**src/rtl/crc16_pkg.sv**
```systemverilog
// Shared constants and types for the CRC-16 encoder and the CRC-16 decoder.
// Generator 0x8005 (x^16 implicit), non-reflected, preset 0x0000, no final XOR.
package crc16_pkg;

    localparam int DATA_W = 16;
    localparam int CRC_W  = 16;
    localparam int CW_W   = DATA_W + CRC_W;

    localparam logic [CRC_W-1:0] CRC16_POLY = 16'h8005;
    localparam logic [CRC_W-1:0] CRC16_INIT = 16'h0000;

    typedef enum logic [1:0] {
        IDLE  = 2'd0,
        SHIFT = 2'd1,
        DONE  = 2'd2
    } enc_state_t;

endpackage

```
**src/rtl/crc16_serial_encoder_if.sv**
```systemverilog
// Handshake/data bundle between a message source and crc16_serial_encoder.
// The source (master) drives sync/msg; the encoder (slave) returns busy, valid
// and the codeword. With CRC16_ENC_ERRINJ_EN defined, the source also drives
// inj_en/inj_pos to flip one codeword bit for exercising the decoder.
interface crc16_serial_encoder_if;
    import crc16_pkg::*;

    logic              sync;
    logic [DATA_W-1:0] msg;
    logic              busy;
    logic              valid;
    logic [CW_W-1:0]   codeword;
`ifdef CRC16_ENC_ERRINJ_EN
    logic              inj_en;
    logic [4:0]        inj_pos;
`endif

`ifdef CRC16_ENC_ERRINJ_EN
    modport master (output sync, output msg, output inj_en, output inj_pos,
                    input busy, input valid, input codeword);
    modport slave  (input sync, input msg, input inj_en, input inj_pos,
                    output busy, output valid, output codeword);
`else
    modport master (output sync, output msg,
                    input busy, input valid, input codeword);
    modport slave  (input sync, input msg,
                    output busy, output valid, output codeword);
`endif

endinterface

```
**src/rtl/crc16_lfsr.sv**
```systemverilog
// Registered bit-serial CRC-16 LFSR. The decoder's syndrome path reuses it,
// so it knows nothing about framing: load presets it, step shifts one data bit in.
module crc16_lfsr
    import crc16_pkg::*;
(
    input  logic             clk,
    input  logic             reset,
    input  logic             load,
    input  logic             step,
    input  logic             din,
    output logic [CRC_W-1:0] crc
);

    logic [CRC_W-1:0] crc_q;
    logic             fb;

    assign fb  = crc_q[CRC_W-1] ^ din;
    assign crc = crc_q;

    // Preset on load (takes priority), otherwise shift one message bit per step.
    always_ff @(posedge clk or posedge reset) begin
        if (reset) begin
            crc_q <= CRC16_INIT;
        end else if (load) begin
            crc_q <= CRC16_INIT;
        end else if (step) begin
            crc_q <= {crc_q[CRC_W-2:0], 1'b0} ^ (fb ? CRC16_POLY : CRC_W'(0));
        end
    end

endmodule

```
**src/rtl/crc16_serial_encoder.sv**
```systemverilog
// Bit-serial CRC-16 encoder feeding the CRC-16 decoder. A 16-bit message is
// captured on sync, shifted MSB-first through the LFSR over 16 cycles, and
// presented as the systematic codeword {msg, crc} with a one-cycle valid.
// Optional feature macro: CRC16_ENC_ERRINJ_EN adds single-bit error injection
// (the CRC itself is always computed on clean data).
module crc16_serial_encoder
    import crc16_pkg::*;
(
    input  logic                   clk,
    input  logic                   reset,
    crc16_serial_encoder_if.slave  bus
);

    enc_state_t        state_q, state_d;
    logic [3:0]        cnt_q;
    logic [DATA_W-1:0] shreg_q;
    logic [DATA_W-1:0] msg_q;
    logic [CW_W-1:0]   codeword_q;
    logic              valid_q;
    logic [CRC_W-1:0]  lfsr_crc;

    logic              accept;
    logic              shifting;
    logic              finishing;

`ifdef CRC16_ENC_ERRINJ_EN
    logic              inj_en_q;
    logic [4:0]        inj_pos_q;
    logic [CW_W-1:0]   inj_mask;

    assign inj_mask = inj_en_q ? (CW_W'(1) << inj_pos_q) : '0;
`endif

    assign bus.busy     = (state_q != IDLE);
    assign bus.valid    = valid_q;
    assign bus.codeword = codeword_q;

    crc16_lfsr u_lfsr (
        .clk   (clk),
        .reset (reset),
        .load  (accept),
        .step  (shifting),
        .din   (shreg_q[DATA_W-1]),
        .crc   (lfsr_crc)
    );

    // State register.
    always_ff @(posedge clk or posedge reset) begin
        if (reset) begin
            state_q <= IDLE;
        end else begin
            state_q <= state_d;
        end
    end

    // Next state and per-state strobes; sync only matters when idle.
    always_comb begin
        state_d   = state_q;
        accept    = 1'b0;
        shifting  = 1'b0;
        finishing = 1'b0;
        case (state_q)
            IDLE: begin
                if (bus.sync) begin
                    accept  = 1'b1;
                    state_d = SHIFT;
                end
            end
            SHIFT: begin
                shifting = 1'b1;
                if (cnt_q == 4'd15) begin
                    state_d = DONE;
                end
            end
            DONE: begin
                finishing = 1'b1;
                state_d   = IDLE;
            end
            default: begin
                state_d = IDLE;
            end
        endcase
    end

    // Message capture, shift register, bit counter and output registers.
    always_ff @(posedge clk or posedge reset) begin
        if (reset) begin
            cnt_q      <= 4'd0;
            shreg_q    <= '0;
            msg_q      <= '0;
            codeword_q <= '0;
            valid_q    <= 1'b0;
        end else begin
            valid_q <= finishing;
            if (accept) begin
                cnt_q   <= 4'd0;
                shreg_q <= bus.msg;
                msg_q   <= bus.msg;
            end else if (shifting) begin
                cnt_q   <= cnt_q + 4'd1;
                shreg_q <= {shreg_q[DATA_W-2:0], 1'b0};
            end
            if (finishing) begin
`ifdef CRC16_ENC_ERRINJ_EN
                codeword_q <= {msg_q, lfsr_crc} ^ inj_mask;
`else
                codeword_q <= {msg_q, lfsr_crc};
`endif
            end
        end
    end

`ifdef CRC16_ENC_ERRINJ_EN
    // Injection controls travel with the message they were sampled alongside.
    always_ff @(posedge clk or posedge reset) begin
        if (reset) begin
            inj_en_q  <= 1'b0;
            inj_pos_q <= 5'd0;
        end else if (accept) begin
            inj_en_q  <= bus.inj_en;
            inj_pos_q <= bus.inj_pos;
        end
    end
`endif

endmodule

```
**src/flat_wrapper.sv**
```systemverilog
// flat-port wrapper written by rule: the top's interface ports become plain ports
module crc16_serial_encoder_flat import crc16_pkg::*;
  (clk, reset, bus_sync, bus_msg, bus_busy, bus_valid, bus_codeword);
  crc16_serial_encoder_if bus_i ();
  input  logic clk;
  input  logic reset;
  input wire logic [$bits(bus_i.sync)-1:0] bus_sync;
  input wire logic [$bits(bus_i.msg)-1:0] bus_msg;
  output wire logic [$bits(bus_i.busy)-1:0] bus_busy;
  output wire logic [$bits(bus_i.valid)-1:0] bus_valid;
  output wire logic [$bits(bus_i.codeword)-1:0] bus_codeword;
  assign bus_i.sync = bus_sync;
  assign bus_i.msg = bus_msg;
  assign bus_busy = bus_i.busy;
  assign bus_valid = bus_i.valid;
  assign bus_codeword = bus_i.codeword;
  crc16_serial_encoder u_core (.clk(clk), .reset(reset), .bus(bus_i));
endmodule
```
**config.mk**
```make
export PLATFORM = asap7
export DESIGN_NAME = crc16_serial_encoder_flat
export DESIGN_NICKNAME = d
export VERILOG_FILES = /design/src/rtl/crc16_pkg.sv /design/src/rtl/crc16_serial_encoder_if.sv /design/src/rtl/crc16_lfsr.sv /design/src/rtl/crc16_serial_encoder.sv /design/src/flat_wrapper.sv
export SDC_FILE = /design/constraint.sdc
export NUM_CORES = 1
export LEC_CHECK = 0
export ABC_AREA = 1
export ABC_CLOCK_PERIOD_IN_PS = 470
export BUFFER_PORTS_ARGS = -buffer_cell BUFx2_ASAP7_75t_R
export CAP_MARGIN = 30
export CORE_MARGIN = 0.75
export CORE_UTILIZATION = 60
export CORNER = BC
export CTS_BUF_LIST = BUFx8_ASAP7_75t_R
export CTS_CLUSTER_DIAMETER = 25
export CTS_CLUSTER_SIZE = 24
export DETAILED_ROUTE_END_ITERATION = 12
export HOLD_SLACK_MARGIN = 12.0
export PLACE_DENSITY = 0.83
export SKIP_LAST_GASP = 1
export SLEW_MARGIN = 20
export SYNTH_ARGS = -nofsm -noshare
export SYNTH_HDL_FRONTEND = slang
export SYNTH_SLANG_ARGS = --single-unit
```
**constraint.sdc**
```tcl
# times in ps, capacitances in fF
create_clock -name clk -period 470 [get_ports clk]
set_clock_uncertainty 10 [all_clocks]
set_input_delay 94 -clock clk [delete_from_list [all_inputs] [get_ports clk]]
set_output_delay 94 -clock clk [all_outputs]
set_load 2 [all_outputs]
```
==> out/qor.yml, run 1 <==
syn_area_per_cell_um2: 0.159
clkSlewWorstSetupHoldPaths_ps: 14
timing.setup.critical_path_class: "flop to output pin"
cts_resized: 0
grt_max_degree: 66
grt_busiest_layer: "M2"
drt_first_iter_violations: 92
final_layout_size_suffix_gt1_share_pct: 17.0
starting_utilization_of_the_core_area_pct: 61.1
power.density_cell_area_nw_per_um2: 18100
slew_headroom_pct: 30.4
postLayoutCellArea_um2: 69.2
max_clock_freq_mhz: 3770
post_layout_nonfiller_instances: 584
clock_latency_ps: 42
setup_repair_after_global_routing_missed_its_margin: "false"
cts_made_buffers: 9
holdBufCountCts: 0
synth.cell_area_um2: 58.7
postSynthRegisterBits: 87
period_share_pct: 56.4
timing.reg2reg.setup_slack_ps: 259
worstPathMaxFanout: 7
tritoncts_num_sinks: 87
worst_slew_pin_slew_ps: 223
ir_worst_vdd_mv: 5.45
dpl.cell_count: 566
period_minus_slack_ps: 265
drv_cap: 0
layout.nets: 526
max_stage_delay_ps: 68
crit_chain: "AND2x2 -> INVx1 -> BUFx2"
critical_path_start_type: "flop"
fp.dieArea_um2: 130
gr-total-overflow: 0
groute.layer.m4.usage_pct: 2.24
cts.root.buffer_cell: "BUFx8"
setup_repair_bufs_after_cts: 0
design.portCount: 53
drt_wl_total_um: 871
flow.area_growth_from_synthesis_pct: 18.0
buffer_ports.inserted: 52
die_height_um: 11.4
dpl_cell_area_um2: 66.4
vias_per_cell: 5.92
avgRoutedWirePerCell_um: 1.49
outcome: "completed"
grtUsageTotal_pct: 9.03
netlist_top_cells_area: "DFFASRHQNx1 56%, NOR2x1 7.6%, NAND2x1 7.5%"
setup-violations-final: 0
antenna_cells: 0
worst-endpoint-arrival_ps: 161
tritoncts_clock_tree: "built"
yosysTopAreaCell: "DFFASRHQNx1"
final-max-slew-violation-count: 0
m3_track_usage_gr_pct: 17.9
global_route_wire_length_before_repair_um: 1480
drc: 0
worst_ep_required_time_ps: 366
final_antenna_net_count: 0
report.final.hold_viol_count: 0
cts_max_path_buffers: 2
synth_cells: 370
htree_levels: 3
placement_rows: 36
grt_util_m2_pct: 20.9
die_width_um: 11.4
route.vias.total: 3456
worstSetupEndpointType: "output pin"
grt_pass1_vias: 3320
synth_top_area_share_pct: 56.2
power_leakage_nw: 31.0
detailedRoute.firstPassIterationCount: 3
gp_congestion: 0.536
synth.yosys.seq_area_share_pct: 56.2
yosysWarnings: 1
timing.setup.tns_ps: 0
critical-path-slowest-cell: "DFFASRHQNx1"
hpwlAfterDp_um: 604
number_of_distinct_library_cells_after_synthesis: 24
core_region_area_um2: 96.1
hp-class: "flop to flop"
[layout by cell type (no fill, tap or decap)]
cell,n
AND2x2,1
AND3x1,2
AO21x1,33
AOI21x1,18
BUFx10,1
BUFx16f,2
BUFx2,52
BUFx3,2
BUFx6f,1
BUFx8,9
DFFASRHQNx1,87
INVx1,58
INVx2,3
INVx3,2
INVx4,1
INVx5,3
NAND2x1,50
NAND2x2,4
NOR2x1,51
NOR2x2,1
NOR3x1,2
OA21x2,1
OAI21x1,22
OAI22x1,15
OR2x2,1
TIEHIx1,87
XNOR2x2,2
XOR2x2,1
[layout make-up]
class | instances | area, µm²
clock buffer | 9 | 1.57
clock inverter | 7 | 0.583
fill | 500 | 26.8
inverter | 60 | 2.67
multi-input combinational | 204 | 20.6
sequential | 87 | 33.0
tap | 72 | 2.10
tie | 87 | 3.81
timing repair buffer | 58 | 4.96
[cell usage after synthesis, drive strengths merged]
cell and number:
AND2 1, AND3 2, AO21 33, AOI21 18, BUF 18, DFFASRHQN 87
INV 60, NAND2 54, NOR2 52, NOR3 2, OA21 1, OAI21 22
OAI22 15, OR2 1, TIEHI 1, XNOR2 2, XOR2 1
[flip-flops by register name, indices dropped and copies added, names as in the netlist]
| name | cells |
|---|---|
| u_core.u_lfsr.crc | 16 |
| u_core.cnt_q | 4 |
| u_core.state_q | 2 |
| u_core.bus.codeword | 32 |
| u_core.bus.valid | 1 |
| u_core.shreg_q | 16 |
| u_core.msg_q | 16 |
[critical path: cells and delay by family (launching register included)]
kind | cells | cell delay (ps)
buf+inv | 2 | 22
flops | 1 | 68
simple gates | 1 | 30
[path summary, 6_finish.rpt]
kind,startpoint,to,depth (start not counted)
max,u_core.state_q[0]$_DFFE_PP0P_,bus_busy,3
min,u_core.msg_q[4]$_DFFE_PP0P_,u_core.msg_q[4]$_DFFE_PP0P_,1
max reg2reg,u_core.state_q[0]$_DFFE_PP0P_,u_core.cnt_q[0]$_DFFE_PP0P_,4
min reg2reg,u_core.msg_q[4]$_DFFE_PP0P_,u_core.msg_q[4]$_DFFE_PP0P_,1
max in group asynchronous,reset,u_core.shreg_q[4]$_DFFE_PP0P_,3
min in group asynchronous,reset,u_core.bus.codeword[24]$_DFFE_PP0P_,2
[power breakdown]
group | leakage (nW) | switching, W | internal (W)
registers | 10.3 | 0.000108 | 0.000471
logic | 18.9 | 0.000268 | 0.000206
clock network | 1.79 | 0.000106 | 0.0000954
total | 31.0 | 0.000481 | 0.000773
[cells by family after synthesis]
kind of cell	share of synthesized area, %
AO/OA/AOI/OAI	16.8
other	0.0745
AND/OR/NAND/NOR	17.4
XOR/XNOR	0.820
buffers and inverters	8.70
flip-flops	56.2
[routing by layer]
metal,vias to the layer above,wire length [µm]
M2,1897,331
M5,2,36
M1,1329,-
M7,-,0
M3,188,421
M6,0,2
M4,40,79
[per-stage QoR]
stage               total power, W  hold slack [ps]  setup WS [ps]  util [%]
global placement           0.00105             29.2            194      68.9
CTS                        0.00126             29.9            204      71.4
detailed placement         0.00106             29.7            227      69.2
finish                     0.00125             29.6            205      72.1
floorplan                 0.000980             28.2            208         -
global route               0.00130             30.6            199      72.1
(Power assumes the default switching activity.)
==> inputs of run 2 (changes only) <==
--- a/config.mk
+++ b/config.mk
@@ -6,18 +6,18 @@
 export NUM_CORES = 1
 export LEC_CHECK = 0
 export ABC_AREA = 1
-export ABC_CLOCK_PERIOD_IN_PS = 470
+export ABC_CLOCK_PERIOD_IN_PS = 230
 export BUFFER_PORTS_ARGS = -buffer_cell BUFx2_ASAP7_75t_R
 export CAP_MARGIN = 30
 export CORE_MARGIN = 0.75
-export CORE_UTILIZATION = 60
+export CORE_UTILIZATION = 54
 export CORNER = BC
 export CTS_BUF_LIST = BUFx8_ASAP7_75t_R
 export CTS_CLUSTER_DIAMETER = 25
 export CTS_CLUSTER_SIZE = 24
 export DETAILED_ROUTE_END_ITERATION = 12
 export HOLD_SLACK_MARGIN = 12.0
-export PLACE_DENSITY = 0.83
+export PLACE_DENSITY = 0.79
 export SKIP_LAST_GASP = 1
 export SLEW_MARGIN = 20
 export SYNTH_ARGS = -nofsm -noshare
==> constraint.sdc (replaced) <==
# times in ps, capacitances in fF
create_clock -name clk -period 230 [get_ports clk]
set_clock_uncertainty 10 [all_clocks]
set_input_delay 46 -clock clk [delete_from_list [all_inputs] [get_ports clk]]
set_output_delay 46 -clock clk [all_outputs]
set_load 2 [all_outputs]
==> run 2 against run 1 <==
Against the previous run: hold slack worse by 17 ps; wire length down 2.3%; non-clock buffer count up 14; via count up 0.84%; critical path depth unchanged; critical endpoint unchanged.
==> out/qor.yml, run 2 (same netlist as run 1, synthesis figures left out) <==
outcome: "completed"
design.portCount: 53
setup-violations-final: 0
final_antenna_net_count: 0
clkSlewWorstSetupHoldPaths_ps: 14
setup_repair_bufs_after_cts: 0
clock_latency_ps: 41
drv_cap: 0
detailroute.wirelength.m3_um: 415
drc: 0
worstPathMaxFanout: 7
multiInputGateArea_um2: 20.6
max_clock_freq_mhz: 4620
gp_congestion: 0.559
holdBufCountCts: 7
layout.filler_cells: 556
grt_max_degree: 32
route.top_layer_used: "M5"
worstRegToRegCells: 4
timing.critical_path.depth: 3
max_stage_delay_ps: 68
dpl.cell_count: 578
reg2reg_from: "u_core.state_q[0]$_DFFE_PP0P_"
gr-total-overflow: 0
hpwlAfterDp_um: 638
core_region_area_um2: 106
fp.dieArea_um2: 142
flow.area_growth_from_synthesis_pct: 19.4
layout.nets: 540
starting_utilization_of_the_core_area_pct: 55.2
worst_ep_required_time_ps: 174
hp-class: "input pin to flop"
grt_pass1_vias: 3268
timing.setup.critical_path_class: "flop to output pin"
final-max-slew-violation-count: 0
antenna_cells: 0
vias_per_cell: 5.79
timing.reg2reg.setup_slack_ps: 45
die_width_um: 11.9
route.vias.total: 3485
seq_cell_area_um2: 33.0
critical_path_start_type: "flop"
route.layer.m2.wl_um: 331
path_buf_inv: 2
die_height_um: 11.9
cpLargestDelayFamily: "flip-flops"
drt_wl_total_um: 851
cts.root.buffer_cell: "BUFx8"
cts_made_buffers: 9
slew_headroom_pct: 68.5
largest_register_ff_count: 32
setup_repair_after_global_routing_missed_its_margin: "false"
global_route_wire_length_before_repair_um: 1460
avgRoutedWirePerCell_um: 1.41
grtUsageTotal_pct: 8.16
timing.rr.end: "u_core.shreg_q[3]$_DFFE_PP0P_"
critical-path-slowest-cell: "DFFASRHQNx1"
htree_levels: 3
tritoncts_num_sinks: 87
worst-endpoint-arrival_ps: 160
worst_slew_pin_slew_ps: 101
period_share_pct: 94.0
power.density_cell_area_nw_per_um2: 36400
period_minus_slack_ps: 216
crit_chain: "AND2x2 -> INVx1 -> BUFx2"
buffer_ports.inserted: 52
report.final.hold_viol_count: 0
final_layout_size_suffix_gt1_share_pct: 18.8
crit_path_end: "bus_busy"
ir_worst_vdd_mv: 12.5
most-common-layout-cells: "87 x DFFASRHQNx1, 87 x TIEHIx1, 60 x INVx1, 60 x BUFx2, 51 x NOR2x1"
tritoncts_clock_tree: "built"
post_layout_nonfiller_instances: 602
detailedRoute.firstPassIterationCount: 2
timing.setup.tns_ps: 0
dr_wl_m4_um: 70
worstSetupEndpointType: "output pin"
cts_max_path_buffers: 2
power_leakage_nw: 30.9
cts_resized: 0
drt_first_iter_violations: 86
worstSetupStartpoint: "u_core.state_q[0]$_DFFE_PP0P_"
placement_rows: 38
==> run 2: cell count changes in the layout (fill, tap and decap cells not counted), sizes merged <==
cell,before,now
BUF,67,81
==> run 2: how the worst min path moves through the flow <==
stage	startpoint	to	slack, ps	cells past startpoint
4_1_cts	bus_msg[13]	u_core.msg_q[13]$_DFFE_PP0P_	12	3
6_report	bus_msg[11]	u_core.msg_q[11]$_DFFE_PP0P_	12	3
2_1_floorplan	u_core.msg_q[8]$_DFFE_PP0P_	u_core.msg_q[8]$_DFFE_PP0P_	28	1
3_5_place_dp	u_core.shreg_q[0]$_DFFE_PP0P_	u_core.shreg_q[0]$_DFFE_PP0P_	30	1
5_1_grt	bus_msg[3]	u_core.msg_q[3]$_DFFE_PP0P_	13	3
3_3_place_gp	u_core.msg_q[11]$_DFFE_PP0P_	u_core.msg_q[11]$_DFFE_PP0P_	29	1
==> run 2: stage by stage <==
stage,setup slack [ps],instance area [µm²],total power [W],hold WS [ps],utilization (%)
after global placement,52.7,67.4,0.00215,29.3,63.4
after CTS,13.4,70.0,0.00256,12.1,65.8
after global routing,9.21,70.1,0.00264,12.6,65.9
after floorplan,15.8,62.4,0.00200,28.2,-
final,13.7,70.1,0.00255,12.2,65.9
after detailed placement,47.9,67.4,0.00217,29.5,63.4
==> run 2: final cells by class <==
cell class                      count  area share, %
Tie cell                           87           5.43
Multi-Input combinational cell    204           29.3
Timing Repair Buffer               72           8.24
Tap cell                           76           3.16
Sequential cell                    87           47.1
Clock inverter                      7          0.707
Clock buffer                        9           2.25
Inverter                           60           3.81
==> run 2: power by group <==
part / switching [W] / leakage (nW) / internal [W]
combinational: 0.000545 / 18.9 / 0.000425
sequential: 0.000218 / 10.3 / 0.000962
clock: 0.000206 / 1.70 / 0.000191
total: 0.000969 / 30.9 / 0.00158
==> run 2: per-layer routing <==
metal	track usage [%]	up-vias
M1	-	1357
M2	19.4	1923
M3	15.5	166
M4	2.69	39
M5	3.06	0
M6	0	0
M7	0	-
==> run 2: worst register-to-register path: cells and delay by family, from the launching register on <==
| family | cells | stage delay (ps) |
|---|---|---|
| simple gates | 3 | 84 |
| compound gates | 1 | 10 |
| flops | 1 | 68 |
==> inputs of run 3 (changes only) <==
--- a/config.mk
+++ b/config.mk
@@ -5,7 +5,7 @@
 export SDC_FILE = /design/constraint.sdc
 export NUM_CORES = 1
 export LEC_CHECK = 0
-export ABC_AREA = 1
+export ABC_AREA = 0
 export ABC_CLOCK_PERIOD_IN_PS = 230
 export BUFFER_PORTS_ARGS = -buffer_cell BUFx2_ASAP7_75t_R
 export CAP_MARGIN = 30
==> run 3 against run 2 <==
Against the previous run: setup slack better by 0.16 ps; non-clock buffer count up 11; global-route usage up 0.72 points.
==> out/qor.yml, run 3 <==
final-max-slew-violation-count: 0
timing.setup.tns_ps: 0
starting_utilization_of_the_core_area_pct: 54.5
syn_area_per_cell_um2: 0.162
power_leakage_nw: 33.0
clkSlewWorstSetupHoldPaths_ps: 13
final_critical_path_setup_slack_ps: 13.9
dpl.cell_count: 561
worstSetupEndpointType: "flop"
gp_congestion: 0.564
largest_register_ff_count: 32
outcome: "completed"
yosysWarnings: 1
die_width_um: 11.8
hp-class: "input pin to flop"
slew_headroom_pct: 71.0
timing.reg2reg.setup_slack_ps: 14
layout.filler_cells: 550
ir_worst_vdd_mv: 9.51
post_layout_nonfiller_instances: 594
timing.setup.critical_path_class: "flop to flop"
avgRoutedWirePerCell_um: 1.59
cts_resized: 0
worst-endpoint-arrival_ps: 233
netlist_top_cells_area: "DFFASRHQNx1 57%, OA21x2 8.9%, NAND2x1 7.1%"
route.vias.total: 3674
grt_pass1_vias: 3448
gr-total-overflow: 0
tritoncts_clock_tree: "built"
holdBufCountCts: 17
htree_levels: 3
number_of_distinct_library_cells_after_synthesis: 25
synth.yosys.seq_area_share_pct: 57.2
worstRegToRegCells: 5
period_share_pct: 94.0
core_region_area_um2: 106
design.portCount: 53
synth_cells: 355
max_stage_delay_ps: 56
synth.cell_area_um2: 57.6
antenna_cells: 0
vias_per_cell: 6.19
dominantRegCellSynth: "DFFASRHQNx1"
timing.rr.end: "u_core.bus.codeword[7]$_DFFE_PP0P_"
post-layout-total-power_w: 0.00226
setup-violations-final: 0
hold_start: "bus_msg[11]"
cts_max_path_buffers: 2
yosysMostFrequentCell: "DFFASRHQNx1"
worst_slew_pin_slew_ps: 92.9
drt_wl_total_um: 945
postSynthRegisterBits: 87
yosysTopAreaCell: "DFFASRHQNx1"
grtUsageTotal_pct: 8.89
cts_made_buffers: 9
tritoncts_num_sinks: 87
drc: 0
power.density_cell_area_nw_per_um2: 32200
critical-path-slowest-cell: "DFFASRHQNx1"
min_path_cells: 3
synth_top_area_share_pct: 57.2
clock_latency_ps: 41
flow.area_growth_from_synthesis_pct: 22.0
drt_first_iter_violations: 76
layout.nets: 532
fp.dieArea_um2: 140
ys_async_sr_fraction_pct: 100
critical_path_start_type: "flop"
dpl_cell_area_um2: 66.9
detailedRoute.firstPassIterationCount: 3
postLayoutCellArea_um2: 70.3
global_route_wire_length_before_repair_um: 1580
crit_chain: "INVx3 -> NOR2x2 -> BUFx6f -> NAND2x1 -> OA21x2"
max_clock_freq_mhz: 4630
reg2reg_from: "u_core.state_q[0]$_DFFE_PP0P_"
buffer_ports.inserted: 52
period_minus_slack_ps: 216
setup_repair_bufs_after_cts: 0
final_layout_size_suffix_gt1_share_pct: 31.5
min_delay_worst_endpoint: "u_core.shreg_q[11]$_DFFE_PP0P_"
hpwlAfterDp_um: 656
most-common-layout-cells: "87 x DFFASRHQNx1, 87 x TIEHIx1, 69 x BUFx2"
pre_cts_slack_ps: 20.0
report.final.hold_viol_count: 0
drv_cap: 0
grt_max_degree: 40
worstPathMaxFanout: 24
cts.root.buffer_cell: "BUFx8"
final_antenna_net_count: 0
placement_rows: 38
die_height_um: 11.8
worst_ep_required_time_ps: 247
setup_repair_after_global_routing_missed_its_margin: "false"
post_synth_most_frequent_cells: "87 x DFFASRHQNx1, 50 x OA21x2, 47 x NAND2x1, 43 x INVx1"
==> run 3: final cells by class <==
| cell class | instances | area, µm² | area share, % |
|---|---|---|---|
| sequential | 87 | 33.0 | 46.9 |
| multi-input combinational | 201 | 20.5 | 29.2 |
| timing repair buffer | 83 | 6.60 | 9.40 |
| tie | 87 | 3.81 | 5.41 |
| tap | 76 | 2.22 | 3.15 |
| inverter | 44 | 1.97 | 2.80 |
| clock buffer | 10 | 1.75 | 2.49 |
| clock inverter | 6 | 0.423 | 0.602 |
==> run 3: worst max-delay path, delay by kind of cell (launching register included) <==
kind                   cells  cell delay (ps)
AND/OR/NAND/NOR            2               48
AO/OA/AOI/OAI              1               17
flip-flops                 1               56
buffers and inverters      2               59
==> run 3: how the worst max path moves through the flow <==
stage	startpoint	to	slack [ps]	cells after the start
floorplan	reset	u_core.bus.codeword[0]$_DFFE_PP0P_	16	1
global placement	u_core.state_q[0]$_DFFE_PP0P_	u_core.bus.codeword[30]$_DFFE_PP0P_	25	5
detailed placement	u_core.state_q[0]$_DFFE_PP0P_	u_core.bus.codeword[30]$_DFFE_PP0P_	20	5
CTS	u_core.state_q[0]$_DFFE_PP0P_	u_core.bus.codeword[29]$_DFFE_PP0P_	18	5
global route	u_core.state_q[0]$_DFFE_PP0P_	u_core.bus.codeword[29]$_DFFE_PP0P_	9	5
finish	u_core.state_q[0]$_DFFE_PP0P_	u_core.bus.codeword[7]$_DFFE_PP0P_	14	5
==> run 3: cell families (layout without fill, tap and decap cells) <==
logic type             Yosys count  after routing  share of synthesized area [%]
AO/OA/AOI/OAI                  105            105                           20.4
XOR/XNOR                         3              3                          0.835
buffers and inverters           66            143                           7.06
flip-flops                      87             87                           57.2
other                            1             87                         0.0759
AND/OR/NAND/NOR                 93             93                           14.4
==> run 3: report_power, final <==
part           internal [W]  switching, W  total [W]
Combinational      0.000441      0.000407   0.000848
Sequential         0.000829      0.000176    0.00101
Clock              0.000208      0.000202   0.000411
==> run 3: stage by stage <==
| stage | hold slack [ps] | util, % |
|---|---|---|
| 6_report | 20.3 | 66.4 |
| 5_1_grt | 19.3 | 66.4 |
| 2_1_floorplan | 29.6 | - |
| 4_1_cts | 19.6 | 66.4 |
| 3_5_place_dp | 31.4 | 63.2 |
| 3_3_place_gp | 31.1 | 63.2 |
==> run 3: per-layer routing <==
layer	vias to the layer above	wire length, µm	global-route usage [%]
M7	-	0	0
M6	0	0	0
M5	0	39	3.95
M4	46	80	2.15
M3	187	467	17.2
M2	2055	358	20.9
M1	1386	-	-
